==> config.mk <==
export PLATFORM = asap7
export DESIGN_NAME = tdm_demux_1to8
export DESIGN_NICKNAME = d
export VERILOG_FILES = /design/src/rtl/tdm_demux_1to8.sv
export SDC_FILE = /design/constraint.sdc
export NUM_CORES = 1
export LEC_CHECK = 0
export BUFFER_PORTS_ARGS = -buffer_cell BUFx2_ASAP7_75t_R
export CAP_MARGIN = 25
export CELL_PAD_IN_SITES_DETAIL_PLACEMENT = 0
export CELL_PAD_IN_SITES_GLOBAL_PLACEMENT = 1
export CORE_MARGIN = 1.2
export CORE_UTILIZATION = 39
export CORNER = BC
export CTS_CLUSTER_DIAMETER = 15
export DETAILED_ROUTE_END_ITERATION = 6
export PLACE_DENSITY_LB_ADDON = 0.1
export SLEW_MARGIN = 20
export SYNTH_ARGS = -nofsm -noshare
export SYNTH_HDL_FRONTEND = slang
export SYNTH_SLANG_ARGS = --single-unit
==> constraint.sdc <==
# times in ps, capacitances in fF
create_clock -name clk -period 140 [get_ports clk]
set_input_delay 7 -clock clk [delete_from_list [all_inputs] [get_ports clk]]
set_output_delay 7 -clock clk [all_outputs]
set_load 5 [all_outputs]
==> src/rtl/tdm_demux_1to8.sv <==
// ---------------------------------------------------------------------------
// tdm_demux_1to8
//
// Receive-side time-division demultiplexer. A single multiplexed stream of
// WIDTH-bit beats is split into eight channel slots. In auto mode a slot
// counter, aligned by a frame-sync marker, fills a shadow buffer and the
// whole frame is moved to the parallel output Q once slot 7 arrives. In
// direct mode the caller's S picks the channel for each beat.
//
// Ports
//   clk         : rising-edge clock
//   rst_n       : asynchronous active-low reset
//   Din         : multiplexed data beat (WIDTH bits)
//   in_valid    : Din carries a beat this cycle
//   sync        : current valid beat is slot 0 (ignored without in_valid)
//   mode        : 0 = auto (slot counter), 1 = direct (S selects channel)
//   S           : channel select for direct mode
//   Q           : eight channel registers, channel i at Q[i*WIDTH +: WIDTH]
//   frame_valid : one-cycle pulse when Q holds a freshly completed frame
//   sync_err    : one-cycle pulse when sync arrived on a nonzero slot
//   slot        : slot index of the next expected beat
//   locked      : high while the auto-mode FSM is in RUN
// ---------------------------------------------------------------------------
module tdm_demux_1to8 #(
   parameter int WIDTH = 1
) (
   input  logic                 clk,
   input  logic                 rst_n,
   input  logic [WIDTH-1:0]     Din,
   input  logic                 in_valid,
   input  logic                 sync,
   input  logic                 mode,
   input  logic [2:0]           S,
   output logic [8*WIDTH-1:0]   Q,
   output logic                 frame_valid,
   output logic                 sync_err,
   output logic [2:0]           slot,
   output logic                 locked
);

   typedef enum logic {
      IDLE = 1'b0,
      RUN  = 1'b1
   } state_t;

   localparam logic [2:0] LAST_SLOT = 3'd7;

   state_t               r_state;
   state_t               w_stateNext;

   logic [2:0]           r_slot;
   logic [WIDTH-1:0]     r_shadow [0:6];
   logic [8*WIDTH-1:0]   r_q;
   logic                 r_frameValid;
   logic                 r_syncErr;
   logic                 r_locked;

   logic                 w_shadowWe;
   logic [2:0]           w_shadowIdx;
   logic                 w_loadFrame;
   logic                 w_directWe;
   logic                 w_syncErrNext;
   logic [2:0]           w_slotNext;

   // State register. Reset drops the FSM back to IDLE so a fresh sync is
   // needed before any data is accepted again.
   always_ff @(posedge clk or negedge rst_n) begin
      if (!rst_n) begin
         r_state <= IDLE;
      end else begin
         r_state <= w_stateNext;
      end
   end

   // Next-state logic. Direct mode parks the FSM in IDLE every cycle, which
   // is what makes a return to auto mode wait for the next sync marker.
   always_comb begin
      w_stateNext = r_state;
      if (mode) begin
         w_stateNext = IDLE;
      end else begin
         case (r_state)
            IDLE: begin
               if (in_valid && sync) begin
                  w_stateNext = RUN;
               end
            end
            RUN: begin
               w_stateNext = RUN;
            end
            default: begin
               w_stateNext = IDLE;
            end
         endcase
      end
   end

   // Output/control decode. Works out, for the beat on the inputs, where it
   // goes (shadow slot, whole-frame load, or direct channel write), what the
   // slot counter does next, and whether a misplaced sync must be flagged.
   // A sync on slot 0 while running is the normal case and simply restarts
   // at slot 1; a sync anywhere else throws away the partial frame and
   // treats this beat as the new slot 0. The slot-7 beat never lands in the
   // shadow buffer: it goes straight into Q together with slots 0..6.
   always_comb begin
      w_shadowWe    = 1'b0;
      w_shadowIdx   = r_slot;
      w_loadFrame   = 1'b0;
      w_directWe    = 1'b0;
      w_syncErrNext = 1'b0;
      w_slotNext    = r_slot;

      if (mode) begin
         w_directWe = in_valid;
         w_slotNext = 3'd0;
      end else if (in_valid) begin
         case (r_state)
            IDLE: begin
               if (sync) begin
                  w_shadowWe  = 1'b1;
                  w_shadowIdx = 3'd0;
                  w_slotNext  = 3'd1;
               end
            end
            RUN: begin
               if (sync && (r_slot != 3'd0)) begin
                  w_syncErrNext = 1'b1;
                  w_shadowWe    = 1'b1;
                  w_shadowIdx   = 3'd0;
                  w_slotNext    = 3'd1;
               end else if (r_slot == LAST_SLOT) begin
                  w_loadFrame = 1'b1;
                  w_slotNext  = 3'd0;
               end else begin
                  w_shadowWe  = 1'b1;
                  w_shadowIdx = r_slot;
                  w_slotNext  = r_slot + 3'd1;
               end
            end
            default: begin
               w_slotNext = 3'd0;
            end
         endcase
      end
   end

   // Slot counter and status flags. Everything visible outside is taken from
   // a flop so there is no combinational path from inputs to outputs; locked
   // follows the FSM's next state so it changes on the same edge as the beat.
   always_ff @(posedge clk or negedge rst_n) begin
      if (!rst_n) begin
         r_slot       <= 3'd0;
         r_frameValid <= 1'b0;
         r_syncErr    <= 1'b0;
         r_locked     <= 1'b0;
      end else begin
         r_slot       <= w_slotNext;
         r_frameValid <= w_loadFrame;
         r_syncErr    <= w_syncErrNext;
         r_locked     <= (w_stateNext == RUN);
      end
   end

   // Shadow buffer for slots 0..6 of the frame being assembled. Entries are
   // only meaningful once their slot has been written in the current frame,
   // so stale contents after a resync are harmless.
   always_ff @(posedge clk or negedge rst_n) begin
      if (!rst_n) begin
         for (int i = 0; i < 7; i++) begin
            r_shadow[i] <= '0;
         end
      end else begin
         for (int i = 0; i < 7; i++) begin
            if (w_shadowWe && (w_shadowIdx == 3'(i))) begin
               r_shadow[i] <= Din;
            end
         end
      end
   end

   // Channel registers. A completed auto frame replaces all eight channels
   // at once; a direct-mode beat touches only the channel chosen by S. The
   // two cases are mutually exclusive because they depend on opposite modes.
   always_ff @(posedge clk or negedge rst_n) begin
      if (!rst_n) begin
         r_q <= '0;
      end else if (w_loadFrame) begin
         for (int i = 0; i < 7; i++) begin
            r_q[i*WIDTH +: WIDTH] <= r_shadow[i];
         end
         r_q[7*WIDTH +: WIDTH] <= Din;
      end else if (w_directWe) begin
         for (int i = 0; i < 8; i++) begin
            if (S == 3'(i)) begin
               r_q[i*WIDTH +: WIDTH] <= Din;
            end
         end
      end
   end

   assign Q           = r_q;
   assign frame_valid = r_frameValid;
   assign sync_err    = r_syncErr;
   assign slot        = r_slot;
   assign locked      = r_locked;

endmodule

Yosys cells after proc, flatten, opt, wreduce, memory -nomap -nowiden
Index checks and enable logic that the tools add are counted.
{"block": "word_totals", "reg_bits": 21, "latchBits": 0, "ram_bits": 0, "rom_bits": 0, "input_bits": 9, "output_inout_bits": 14, "word_cells": 107, "mem_count": 0}
{"block": "classes", "n_addsub": 1, "mul": 0, "div": 0, "n_lt_le_gt_ge": 0, "eq_ne": 15, "shift": 0, "n_mux": 40, "bitwise": 1, "n_reduce_logical": 31}
{"cell": "$mux 3", "count": 9}
{"cell": "$mux 1", "count": 25}
{"cell": "$eq 3x3->1 const B", "count": 8}
{"cell": "$reduce_bool 2->1", "count": 10}
{"cell": "$reduce_and 2->1", "count": 9}
{"cell": "$mux 8", "count": 2}
{"cell": "$eq 3x2->1 const B", "count": 4}
{"cell": "$pmux 3 s2", "count": 2}
{"cell": "$logic_and 1x1->1", "count": 9}
{"cell": "$eq 3x1->1 const B", "count": 2}
{"cell": "$logic_not 3->1", "count": 2}
{"cell": "$pmux 1 s2", "count": 2}
{"cell": "$add 3x1->3 const B", "count": 1}
{"cell": "$ne 3x3->1 const B", "count": 1}
{"cell": "$reduce_bool 3->1", "count": 1}
{"cell": "$not 1->1", "count": 1}

Depth between registers and ports, before layout
Gate-level depths: netlist (run 1).
{"block": "depth", "ltp_word": 8, "mapped_depth": 7}

Worst setup path after synthesis (run 1)
No wires, ideal clock.
{"block": "synth_path", "kind": "flip-flop to flip-flop", "from": "reg r_slot[1], in the netlist slot[1]", "to": "reg r_shadow[0] (netlist bit)", "setup_time_ps": 15.3, "arrival_time_ps": 149.8, "required_ps": 124.7, "setup_slack_ps": -25.1, "path_stages_with_launch": 6, "synth_period_minus_slack_ps": 165.1, "path_cell_list": "DFFASRHQNx1 BUFx6f NOR2x2 OR5x1 OR5x1 OAI21x1"}
{"block": "synth_via", "elab_chain_len": 8}
{"element": "start, declared", "line_no": "51", "rtl": "logic [2:0] r_slot;"}
{"element": "start signal, assigned", "line_no": "157", "rtl": "r_slot <= w_slotNext;"}
{"element": "$reduce_bool 3->1", "line_no": "126", "rtl": "if (sync && (r_slot != 3'd0)) begin"}
{"element": "$logic_and 1x1->1", "line_no": "126"}
{"element": "$mux 3", "line_no": "126"}
{"element": "$pmux 3 s2", "line_no": "117", "rtl": "case (r_state)"}
{"element": "$mux 3", "line_no": "116", "rtl": "end else if (in_valid) begin"}
{"element": "$mux 3", "line_no": "113", "rtl": "if (mode) begin"}
{"element": "$eq 3x3->1", "line_no": "174", "rtl": "if (w_shadowWe && (w_shadowIdx == 3'(i))) begin"}
{"element": "$logic_and 1x1->1 *", "line_no": "174"}
{"element": "end signal, assigned by index", "line_no": "175", "rtl": "r_shadow[i] <= Din;"}
{"element": "end, declared", "line_no": "52", "rtl": "logic [WIDTH-1:0] r_shadow [0:6];"}
Every way passes the cells marked *; elsewhere a longest branch is shown, timed or not.
A chain may end at the register's enable or synchronous reset.

Final worst setup path (run 1)
{"block": "layout_path", "from": "reg r_slot[0], in the netlist slot[0]", "to": "reg r_q[5], in the netlist Q[5]"}
{"block": "layout_via", "elab_chain_len": 8}
{"element": "$eq 3x3->1 or $reduce_bool 3->1 (tied branches)", "line_no": "131, 126"}
{"element": "$mux 1 or $logic_and 1x1->1 (tied branches)", "line_no": "131, 126"}
{"element": "$mux 1 *", "line_no": "126"}
{"element": "$mux 1 *", "line_no": "117"}
{"element": "$mux 1 *", "line_no": "116"}
{"element": "$mux 1 *", "line_no": "113"}
{"element": "$reduce_bool 2->1 (no line)"}
{"element": "$reduce_and 2->1 (no line)"}
{"element": "end signal, assigned by index", "line_no": "189", "rtl": "r_q[i*WIDTH +: WIDTH] <= r_shadow[i];"}
{"element": "end signal, assigned by index", "line_no": "191", "rtl": "r_q[7*WIDTH +: WIDTH] <= Din;"}
{"element": "end signal, assigned by index", "line_no": "195", "rtl": "r_q[i*WIDTH +: WIDTH] <= Din;"}
{"element": "end, declared", "line_no": "53", "rtl": "logic [8*WIDTH-1:0] r_q;"}
Marks and branches as above.

==> impl.org, run 1 <==
** STA
- In the finished design, the share of the clock period the worst path needs comes to 1.18.
- Based on the critical path, the design can be clocked at up to 6060 MHz.
- Worst hold slack :: just under 0.5 ps
- Unrepaired setup endpoints after global routing :: true
- Tightest Pin Transition :: just over 70 ps
- Headroom to the max-slew limit came out at 0.779.
- Setup slack on the critical path of the routed design comes to -25.0 ps.
- The number of hold violations in the final report is 0.
- The number of max-slew violations in the final report was 0.
- Setup TNS :: -390 ps
- After layout, the minimum clock period comes to ~170 ps.
- For the final database, setup skew stands at ~3.1 ps.
- Setup violations remaining at the end of the flow were counted as 24.

** Die
- Initial Utilization :: 0.412
- Core box area :: ~47 um2
- In this run the vertical extent of the chip is about 9.5 um.
- During I/O placement, the number of pins put on the boundary was 23.
- Number of placement rows :: 25
- The die is 9.47 um wide.
- Full die area :: around 90 um2

** Setup path
- Data arrives at the worst endpoint at between 150 and 200 ps.
- At the worst endpoint, the required time is roughly 160 ps.
- Critical path start-end classification :: flop to flop
- For this run, the slowest stage of the critical path takes around 51 ps.
- Slowest stage cell, crit path :: DFFASRHQNx1_ASAP7_75t_R
- CP Capture Type :: flop
- In this run the worst path has a maximum fanout of 8.
- Cell Chain, Critical Path :: BUFx3, NOR3x1, AND4x1, BUFx6f, AO21x1, OA21x2
- Category of the worst setup path launch point :: flop

** Flow run
- Max-cap violations :: 0

** GRT
- First-pass GRT wire length :: between 700 and 800 um
- The via count of the first global-routing pass came to between 1,500 and 2,000.
- Summed over all layers, the global routing overflow is 0.
- Largest net degree at the start of global routing :: 22
- In the global route stage, overall resource usage came out at 0.0631.

** Placed design
- Detailed placement ended at an HPWL of 307 um.
- Routability-driven placement finished with a final weighted congestion of a little over 0.5.
- During placement, the flow inserted port buffers numbering 22.
- After detailed placement, the design holds a cell count of roughly 240.
- Place WS :: -15.2 ps

** Layout
- In the final layout, the share of cells above drive strength 1 is 0.438.
- The number of antenna diodes in the final layout is 0.
- For this run, the number of standard cells in the final layout without fillers is 269.
- The area growth from synthesis to layout is 41.9%.
- Final layout net count :: 229

** Synth
- Share of the synthesized area in the top cell type :: 0.408
- Netlist cell types :: 31
- Of all cell types, the one taking the most synthesized area is DFFASRHQNx1_ASAP7_75t_R.
- In this run, synthesis produced a sequential element count of 21.
- Most common flop cell mapped by yosys :: DFFASRHQNx1_ASAP7_75t_R
- Fraction of the yosys area taken by sequential cells :: 0.408
- Top post-synthesis cells by count :: DFFASRHQNx1_ASAP7_75t_R, INVx1_ASAP7_75t_R, AO21x1_ASAP7_75t_R, AOI21x1_ASAP7_75t_R, AND3x1_ASAP7_75t_R
- Fraction of registers with async set or reset after synthesis :: 1.00
- Dominant cells by area after synthesis :: DFFASRHQNx1_ASAP7_75t_R, AO21x1_ASAP7_75t_R, AOI21x1_ASAP7_75t_R
- For this run, the number of Yosys warnings is 1.
- Post-Synthesis Cell Area :: 19.5 um2
- In this run the mean area of a mapped cell was between 0.1 and 0.15 um2.
- The cell count after synthesis came out at 141.

** Drt
- Total length of routed wires :: roughly 450 um
- After detailed routing, the average wire length per cell comes to roughly 1.7 um.
- Ratio of routed vias to standard cells :: ~6
- The first routing iteration left 27 violations.
- After detailed routing, the number of remaining DRC violations is 0.
- Via count of the routed design :: ~1,600
- Number of iterations in the first detailed-routing pass :: 3
- ANT nets after route :: 0

** Power
- Total power :: slightly below 600 uW
- Summed over all cells, the static leakage comes to approximately 0.017 uW.
- PD cells :: roughly 21,000 nW/um2
- Peak supply drop :: between 5000 and 6000 uV

** Run status
- The run finished, with violations left.
- Violated checks :: negative setup slack

** Clock tree
- The later pin in the worst-skew pair is clocked with a latency of between 30 and 40 ps.
- The cell sitting at the root of the clock tree is a BUFx2_ASAP7_75t_R.
- TritonCTS built the clock tree.
- The clock passes through at most 2 buffers.
- Maximum level of the CTS H-tree :: 1
- In this run, CTS created clock tree buffers numbering 3.
- The tree built by TritonCTS fans out to 21 sinks.
- Clock-pin slew was measured on the worst setup and hold paths at approximately 28 ps.

** Min path
- The min-delay analysis places its worst path in the category input pin to flop.
[critical path: cells and delay by family (launching register included)]
family | cells | cell delay, ps
flops | 1 | 51
buf+inv | 2 | 36
simple gates | 2 | 36
compound gates | 2 | 28
[cell usage in the layout, fill, tap and decap left out, types with 2 or more instances in the layout]
| cell | Yosys | layout |
|---|---|---|
| AND2x2_ASAP7_75t_R | 6 | 4 |
| AND2x4_ASAP7_75t_R | 0 | 2 |
| AND3x1_ASAP7_75t_R | 7 | 6 |
| AND4x1_ASAP7_75t_R | 5 | 5 |
| AND4x2_ASAP7_75t_R | 2 | 2 |
| AO21x1_ASAP7_75t_R | 15 | 15 |
| AOI211x1_ASAP7_75t_R | 2 | 2 |
| AOI21x1_ASAP7_75t_R | 11 | 11 |
| AOI22x1_ASAP7_75t_R | 4 | 4 |
| BUFx2_ASAP7_75t_R | 2 | 29 |
| BUFx3_ASAP7_75t_R | 1 | 22 |
| BUFx6f_ASAP7_75t_R | 6 | 17 |
| DFFASRHQNx1_ASAP7_75t_R | 21 | 21 |
| INVx1_ASAP7_75t_R | 21 | 19 |
| INVx4_ASAP7_75t_R | 0 | 3 |
| NAND2x1_ASAP7_75t_R | 6 | 5 |
| NOR2x2_ASAP7_75t_R | 2 | 3 |
| OA21x2_ASAP7_75t_R | 4 | 4 |
| OAI21x1_ASAP7_75t_R | 3 | 3 |
| OR2x2_ASAP7_75t_R | 2 | 2 |
| OR4x1_ASAP7_75t_R | 4 | 4 |
| OR5x1_ASAP7_75t_R | 3 | 3 |
| TIEHIx1_ASAP7_75t_R | 1 | 21 |
[cell type report]
type	instances	area [um2]
tie cells	21	0.919
multi-input cells	86	9.62
inverters	23	1.20
repair buffers	64	6.23
fillers	280	19.7
well taps	50	1.46
flip-flops and latches	21	7.96
clock buffers	4	0.292
[layer usage]
layer / up-vias / GRT usage / wire, um
M1: 620 / - / -
M3: 87 / 0.137 / 230
M2: 880 / 0.132 / 167
M7: - / 0 / 0
M6: 0 / 0 / 0
M5: 0 / 0.0182 / 13
M4: 13 / 0.0166 / 37
[sequential cells by signal (all words and copies together) (netlist names)]
| signal | flops |
|---|---|
| Q | 8 |
| r_shadow | 7 |
| slot | 3 |
| locked | 1 |
| frame_valid | 1 |
| sync_err | 1 |
[worst paths after layout]
| path | slack (ps) | cells after the start | to | from |
|---|---|---|---|---|
| max | -25 | 6 | Q[5] | slot[0] |
| min | 0.5 | 3 | Q[7] | Din |
| max reg2reg | -25 | 6 | Q[5] | slot[0] |
| min reg2reg | 38 | 1 | Q[4] | r_shadow[2] |
| max in group asynchronous | 111 | 4 | r_shadow[1] | rst_n |
| min in group asynchronous | 11 | 4 | Q[4] | rst_n |
[through the flow]
step                      utilization  area [um2]
after floorplan                     -        20.5
after global placement          0.511        24.2
after detailed placement        0.511        24.2
after CTS                       0.573        27.1
after global routing            0.584        27.7
final                           0.584        27.7
[cells by family (layout without fill, tap and decap cells)]
| family | after synthesis | in the layout | share of synthesized area |
|---|---|---|---|
| buf+inv | 33 | 91 | 0.123 |
| other cells | 1 | 21 | 0.00224 |
| simple gates | 46 | 46 | 0.238 |
| compound gates | 40 | 40 | 0.228 |
| flops | 21 | 21 | 0.408 |
[report_power, final]
part           internal (uW)  total, uW  switching (uW)
Sequential               216        239            22.8
Clock                   38.4        111            72.6
Combinational            108        230             122
Total                    363        580             217
[timing repair]
item	4_1_cts	5_1_grt
endpoints found under the hold margin	26	2
hold buffers	6	1
resized for setup	35	10
gates cloned	0	1
setup endpoints to repair	24	24
pin swaps	8	10
setup buffers	11	4
(Power assumes the default switching activity.)
==> inputs of run 2 (changes only) <==
HOLD_SLACK_MARGIN = 6.0   (was default)
==> impl.org, run 2 (same netlist as run 1, synthesis figures left out) <==
** Run status
- Status: finished with violations (unchanged).
- Violated checks: negative setup slack (unchanged).

** Layout
- The share of final-layout standard cells stronger than drive strength 1 was 0.448 (was 0.438).
- The post-layout utilization of the core is 0.590 (was 0.584).
- Number of flip-flops in the largest register :: 8 (unchanged)
- Area of the multi-input gates :: 9.62 um2 (unchanged)
- Final antenna diode count :: 0 (unchanged)
- The area taken by flip-flops and latches is 7.96 um2 (unchanged).
- The post-route non-filler standard cell count came to 273 (was 269).
- Area added between synthesis and finish :: 43.3% (was 41.9%)
- The number of nets in the final layout came to 233 (was 229).
- The fill cell total of the finished layout was 284 (was 280).
- Top library cells by usage in the layout, fill and taps aside: BUFx2_ASAP7_75t_R, BUFx3_ASAP7_75t_R, DFFASRHQNx1_ASAP7_75t_R, TIEHIx1_ASAP7_75t_R, INVx1_ASAP7_75t_R (unchanged).
- The most common library cell in the layout ignoring fill and taps was BUFx2_ASAP7_75t_R (unchanged).

** Clock tree
- The number of buffers created by CTS is 3 (unchanged).
- Maximum level of the CTS H-tree :: 1 (unchanged)
- Buffers from clock root to sink, at most :: 2 (unchanged)
- The sink count of the clock tree was 21 (unchanged).
- Clock root buffer :: BUFx2_ASAP7_75t_R (unchanged)
- The clock-pin slew of the registers on the worst-case setup and hold paths is 28 ps (about the same).
- The CTS tree is built (unchanged).
- The latest clock arrival within the worst-skew pair was 35 ps (about the same).

** Drt
- Via count of the routed design :: 1,627 (was 1,600)
- The routed wire length is 451 um (was 448 um).
- ANT nets after route :: 0 (unchanged)
- DRC violation count after routing :: 0 (unchanged)
- Routed length on M3 :: 231 um (was 230 um)
- Avg WL per Cell :: 1.65 um (was 1.67 um)
- The wire length on M4 was 34 um (was 37 um).
- The M2 layer wirelength in the final routing is 170 um (was 167 um).
- Number of iterations in the first detailed-routing pass :: 3 (unchanged)
- Number of violations reported at the end of detailed-routing iteration 0 :: 26 (was 27)
- The average via count per standard cell is 5.96 (was 5.95).

** Setup path
- Cell Chain, Critical Path: BUFx3, NOR3x1, AND4x1, BUFx6f, AO21x1, OA21x2 (unchanged).
- The number of buffer and inverter stages on the critical path was 2 (unchanged).
- Critical path start-end classification :: flop to flop (unchanged)
- Worst reg2reg setup slack :: -25 ps (about the same)
- Top fanout value on the critical path :: 8 (unchanged)
- The cell with the largest stage delay on the worst path was DFFASRHQNx1_ASAP7_75t_R (unchanged).
- CP Capture Type :: flop (unchanged)
- Endpoint required time on the critical path :: 164 ps (about the same)
- Maximum single-stage delay on the critical path :: 50 ps (was 51 ps)
- Category of the worst setup path launch point :: flop (unchanged)
- Worst Path Arrival :: 188 ps (was 189 ps)
- The top cell family by delay on the critical path is flip-flops (unchanged).

** Die
- The die footprint is 89.7 um2 (unchanged).
- The I/O pin total is 23 (unchanged).
- Number of placement rows :: 25 (unchanged)
- Die width :: 9.47 um (unchanged)
- Die Ht :: 9.47 um (unchanged)
- Core box area :: 47.4 um2 (unchanged)
- The effective utilization at floorplan was 0.412 (unchanged).

** Placed design
- The instance count after placement with tap cells included was 244 (unchanged).
- Number of buffers inserted by port buffering :: 22 (unchanged)
- The detailed placement HPWL is 307 um (unchanged).
- Placer congestion estimate :: 0.507 (unchanged)

** GRT
- The all-layer global routing usage was 0.0637 (was 0.0631).
- Number of global-route vias before repair :: 1,562 (was 1,533)
- First-pass GRT wire length :: 731 um (was 723 um)
- The remaining global-route overflow is 0 (unchanged).
- The pin count of the biggest net entering global routing was 22 (unchanged).

** STA
- Final worst-path cycle share :: 1.18 (about the same)
- Worst-case setup margin in the final layout :: -24.6 ps (was -25.0 ps)
- Fin crit period :: 165 ps (about the same)
- The relative slew slack was 0.778 (was 0.779).
- Final Skew :: 2.72 ps (was 3.10 ps)
- Unrepaired setup endpoints after global routing :: true (unchanged)
- Count of pins over their slew limit :: 0 (unchanged)
- Max frequency :: 6070 MHz (was 6060 MHz)
- Hold violation count in the final report :: 0 (unchanged)
- The actual slew at the worst max-slew pin is 70.9 ps (was 70.8 ps).
- Count of final setup violators :: 24 (unchanged)
- Setup TNS :: -382 ps (was -390 ps)

** Flow run
- Max-cap violations :: 0 (unchanged)

** Power
- PD cells :: 20,800 nW/um2 (was 21,000 nW/um2)
- The worst voltage drop across the vdd grid was 4990 uV (was 5010 uV).
- Total power :: 582 uW (was 580 uW)
- Leakage :: 0.0172 uW (was 0.0171 uW)

** Min path
- Hold WC Path Type :: input pin to flop (unchanged)
## run 2: cell types whose count changed in the layout (fill, tap and decap cells not counted), sizes merged
cell / delta
BUF: +4
## run 2: power breakdown
part | internal, uW | switching (uW) | total, uW
combinational | 110 | 123 | 232
clock | 38.4 | 72.3 | 111
sequential | 216 | 22.8 | 239
## run 2: worst reg2reg max path, stage by stage (launching register included)
cell and delay (ps):
DFFASRHQNx1_ASAP7_75t_R 50, BUFx3_ASAP7_75t_R 18, NOR3x1_ASAP7_75t_R 7, AND4x1_ASAP7_75t_R 29
BUFx6f_ASAP7_75t_R 18, AO21x1_ASAP7_75t_R 15, OA21x2_ASAP7_75t_R 15
## run 2: routing by layer
metal / part of all wire / global-route usage
M2: 0.38 / 0.135
M3: 0.51 / 0.137
M4: 0.075 / 0.0166
M5: 0.029 / 0.0191
M6: 0 / 0
M7: 0 / 0
## run 2: path summary, 6_finish.rpt
kind | endpoint | depth (start not counted) | from
worst min-delay path | Q[1] | 4 | S[0]
min in group asynchronous | Q[4] | 4 | rst_n
worst max-delay path | Q[5] | 6 | slot[0]
worst min register to register | Q[4] | 1 | r_shadow[2]
worst max register to register | Q[5] | 6 | slot[0]
max in group asynchronous | r_shadow[1] | 4 | rst_n
## run 2: area by class of cell
cell class                      instances  area share
Clock buffer                            4      0.0104
Inverter                               23      0.0428
Tie cell                               21      0.0328
Tap cell                               50      0.0521
Timing Repair Buffer                   68       0.233
Sequential cell                        21       0.285
Multi-Input combinational cell         86       0.344
## run 2: repair_timing
| action | CTS | global route |
|---|---|---|
| setup buffers | 11 | 4 |
| gates cloned | 0 | 1 |
| gates resized for setup | 35 | 10 |
| hold buffers | 11 | 0 |
| endpoints found under the hold margin | 30 | 0 |
| endpoints found under the setup margin | 24 | 24 |
| pin swaps | 8 | 11 |
## run 2: per-stage QoR
| step | hold WS [ps] | setup slack (ps) | area, um2 |
|---|---|---|---|
| finish | 6.42 | -24.6 | 28.0 |
| global route | 6.40 | -28.6 | 28.0 |
| CTS | 6.30 | -23.8 | 27.5 |
| detailed placement | 18.5 | -15.2 | 24.2 |
| global placement | 18.2 | -14.1 | 24.2 |
| floorplan | -9.90 | -17.8 | 20.5 |
==> inputs of run 3 (changes only) <==
clock period = 180 ps   (was 140 ps; I/O delays follow)
==> impl.org, run 3 (same netlist as run 1, synthesis figures left out) <==
** Layout
- The post-layout utilization of the core was 0.511 (was 0.590).
- Design area :: 24.2 um2 (was 28.0 um2)
- Area added between synthesis and finish :: 24.1% (was 43.3%)
- The count of inserted antenna diode cells is 0 (unchanged).
- The flip-flop count of the largest register, all copies and words added was 8 (unchanged).
- The number of nets in the final layout came to 209 (was 233).
- Proportion of layout cells with a drive suffix above 1 :: 0.352 (was 0.448)
- Most frequent standard cell in the layout excluding fill and tap cells :: BUFx2_ASAP7_75t_R (unchanged)
- Top library cells by usage in the layout, fill and taps aside: BUFx2_ASAP7_75t_R, DFFASRHQNx1_ASAP7_75t_R, TIEHIx1_ASAP7_75t_R, INVx1_ASAP7_75t_R, AO21x1_ASAP7_75t_R (was BUFx2_ASAP7_75t_R, BUFx3_ASAP7_75t_R, DFFASRHQNx1_ASAP7_75t_R, TIEHIx1_ASAP7_75t_R, INVx1_ASAP7_75t_R).
- Number of filler cells placed in the layout :: 287 (was 284)

** Drt
- Number of violations reported at the end of detailed-routing iteration 0 :: 20 (was 26)
- The average via count per standard cell came to 5.90 (was 5.96).
- The routed length per instance came to 1.55 um (was 1.65 um).
- Total length of routed wires :: 387 um (was 451 um)
- The remaining number of nets flagged by the antenna check after routing is 0 (unchanged).
- The iteration count of the initial detailed-routing pass came to 4 (was 3).
- The via count was 1,469 (was 1,627).
- DRC violation count after routing :: 0 (unchanged)

** Setup path
- The cell with the largest stage delay on the worst path is DFFASRHQNx1_ASAP7_75t_R (unchanged).
- The start of the worst register-to-register path is slot[0] (unchanged).
- Worst Path Arrival :: 198 ps (was 188 ps)
- Number of cells on the worst reg-to-reg path :: 6 (unchanged)
- Gate family responsible for the most delay along the worst path :: flip-flops (unchanged)
- The largest fanout on the critical path came to 17 (was 8).
- The setup slack of the most critical reg-to-reg path came to 5 ps (was -25 ps).
- Endpoint required time on the critical path :: 203 ps (was 164 ps)
- The number of buffer and inverter stages on the critical path was 2 (unchanged).
- The end of the worst register-to-register path was Q[6] (was Q[5]).
- The type of the setup path with the least slack is flop to flop (unchanged).
- The nature of the critical path endpoint was a flop (unchanged).
- Cell Chain, Critical Path: BUFx3, NOR3x1, AND4x1, BUFx6f, AO21x1, OA21x2 (unchanged).
- The kind of start point of the critical path was a flop (unchanged).
- The critical path's largest stage delay was 54 ps (was 50 ps).

** Clock tree
- CTS tree :: built (unchanged)
- The sink count of the clock tree came to 21 (unchanged).
- The number of buffers created by CTS came to 3 (unchanged).
- Clock slew seen by the registers of the worst setup and hold paths :: 27 ps (was 28 ps)
- The latest clock arrival within the worst-skew pair was 35 ps (about the same).
- Clock root buffer :: BUFx2_ASAP7_75t_R (unchanged)
- Buffers from clock root to sink, at most :: 2 (unchanged)
- The H-tree depth came to 1 (unchanged).

** Die
- The I/O pin total was 23 (unchanged).
- The width of the die was 9.47 um (unchanged).
- Number of placement rows :: 25 (unchanged)
- Die Ht :: 9.47 um (unchanged)
- The area inside the core boundary came to 47.4 um2 (unchanged).
- Initial Utilization :: 0.412 (unchanged)
- Full die area :: 89.7 um2 (unchanged)

** STA
- Final worst-path cycle share :: 0.975 (was 1.18)
- Final Skew :: 3.50 ps (was 2.72 ps)
- The actual slew at the worst max-slew pin came to 70.6 ps (was 70.9 ps).
- The minimum clock period came to 175 ps (was 165 ps).
- The number of max-slew violations in the final report was 0 (unchanged).
- The final setup TNS is 0 ps (was -382 ps).
- The final-report setup violation count was 0 (was 24).
- Relative max-transition margin :: 0.779 (was 0.778)
- Hold violation count in the final report :: 0 (unchanged)
- Max frequency :: 5700 MHz (was 6070 MHz)
- Worst hold slack :: 7.47 ps (was 6.42 ps)

** GRT
- The wire length of the first global-routing pass is 640 um (was 731 um).
- Number of global-route vias before repair :: 1,347 (was 1,562)
- The remaining global-route overflow came to 0 (unchanged).
- The pin count of the biggest net entering global routing came to 22 (unchanged).
- Total Routing Usage GR :: 0.0553 (was 0.0637)

** Placed design
- Cell area after placement :: 22.6 um2 (was 24.2 um2)
- Placer congestion estimate :: 0.493 (was 0.507)
- Number of buffers inserted by port buffering :: 22 (unchanged)
- Total half-perimeter wirelength after legalization and detailed placement :: 282 um (was 307 um)

** Run status
- Status: finished clean (was finished with violations).

** Power
- Total power :: 424 uW (was 582 uW)
- The switching portion of total power came to 0.378 (was 0.374).
- The combinational group share of total power was 0.361 (was 0.399).
- Sequential Power Share :: 0.440 (was 0.411)
- Clock network power share :: 0.199 (was 0.190)
- PD cells :: 17,500 nW/um2 (was 20,800 nW/um2)
- Peak supply drop :: 4140 uV (was 4990 uV)
- The net switching power of the design came to 160 uW (was 218 uW).
- The cell-internal power is 264 uW (was 364 uW).
- Leakage :: 0.0123 uW (was 0.0172 uW)

** Min path
- The worst hold path cell count came to 4 (unchanged).
- The end of the worst hold path was Q[3] (was Q[1]).
- Hold_sp :: S[0] (unchanged)
- The worst hold-check path type was input pin to flop (unchanged).

** Flow run
- The number of maximum-capacitance constraint violations is 0 (unchanged).
run 3: cell count changes in the layout (fill, tap and decap cells not counted), moves of 2 or more:
cell	previous run	this run
BUFx3_ASAP7_75t_R	22	6
BUFx6f_ASAP7_75t_R	17	2
BUFx2_ASAP7_75t_R	33	40
INVx4_ASAP7_75t_R	3	0
AND2x2_ASAP7_75t_R	4	6
AND2x4_ASAP7_75t_R	2	0
INVx1_ASAP7_75t_R	19	21
INVx2_ASAP7_75t_R	0	2
run 3: area by class of cell:
cell class / instances / area [um2] / share of cell area
Clock buffer: 4 / 0.292 / 0.0120
Inverter: 23 / 1.04 / 0.0428
Multi-Input combinational cell: 86 / 9.10 / 0.376
Sequential cell: 21 / 7.96 / 0.329
Tap cell: 50 / 1.46 / 0.0602
Tie cell: 21 / 0.919 / 0.0380
Timing Repair Buffer: 44 / 3.44 / 0.142
run 3: repair_timing:
action,4_1_cts,5_1_grt
hold buffers,13,1
setup endpoints to repair,0,3
resized for setup,0,0
setup buffers,0,3
hold endpoints to repair,28,1
run 3: worst max-delay path by stage:
stage,from,to,slack [ps],cells past startpoint
finish,slot[0],Q[6],5,6
global route,slot[0],Q[5],-0.3,6
CTS,slot[1],r_shadow[0],2,4
detailed placement,slot[1],r_shadow[0],5,4
global placement,slot[1],r_shadow[0],7,4
floorplan,slot[1],r_shadow[0],15,5
run 3: worst register-to-register path: stages, from the launching register on:
cell	delay (ps)
DFFASRHQNx1_ASAP7_75t_R	54
BUFx3_ASAP7_75t_R	21
NOR3x1_ASAP7_75t_R	7
AND4x1_ASAP7_75t_R	25
BUFx6f_ASAP7_75t_R	19
AO21x1_ASAP7_75t_R	21
OA21x2_ASAP7_75t_R	15
run 3: power by group through the flow:
stage                     clock, uW  sequential [uW]  combinational, uW
after floorplan                   0              188                114
after global placement            0              192                144
after detailed placement          0              192                144
after CTS                      85.9              188                150
after global routing           91.6              188                161
final                          84.3              187                153
run 3: layer usage:
layer,GRT usage,up-vias,wire (um)
M7,0,-,0
M6,0,0,0
M5,0.0191,0,13
M4,0.0156,12,32
M3,0.114,60,191
M2,0.119,817,151
M1,-,580,-
run 3: through the flow:
stage,std cells,worst slack (ps)
2_1_floorplan,161,14.9
3_3_place_gp,228,6.51
3_5_place_dp,228,4.76
4_1_cts,245,2.48
5_1_grt,249,-0.323
6_report,249,4.52
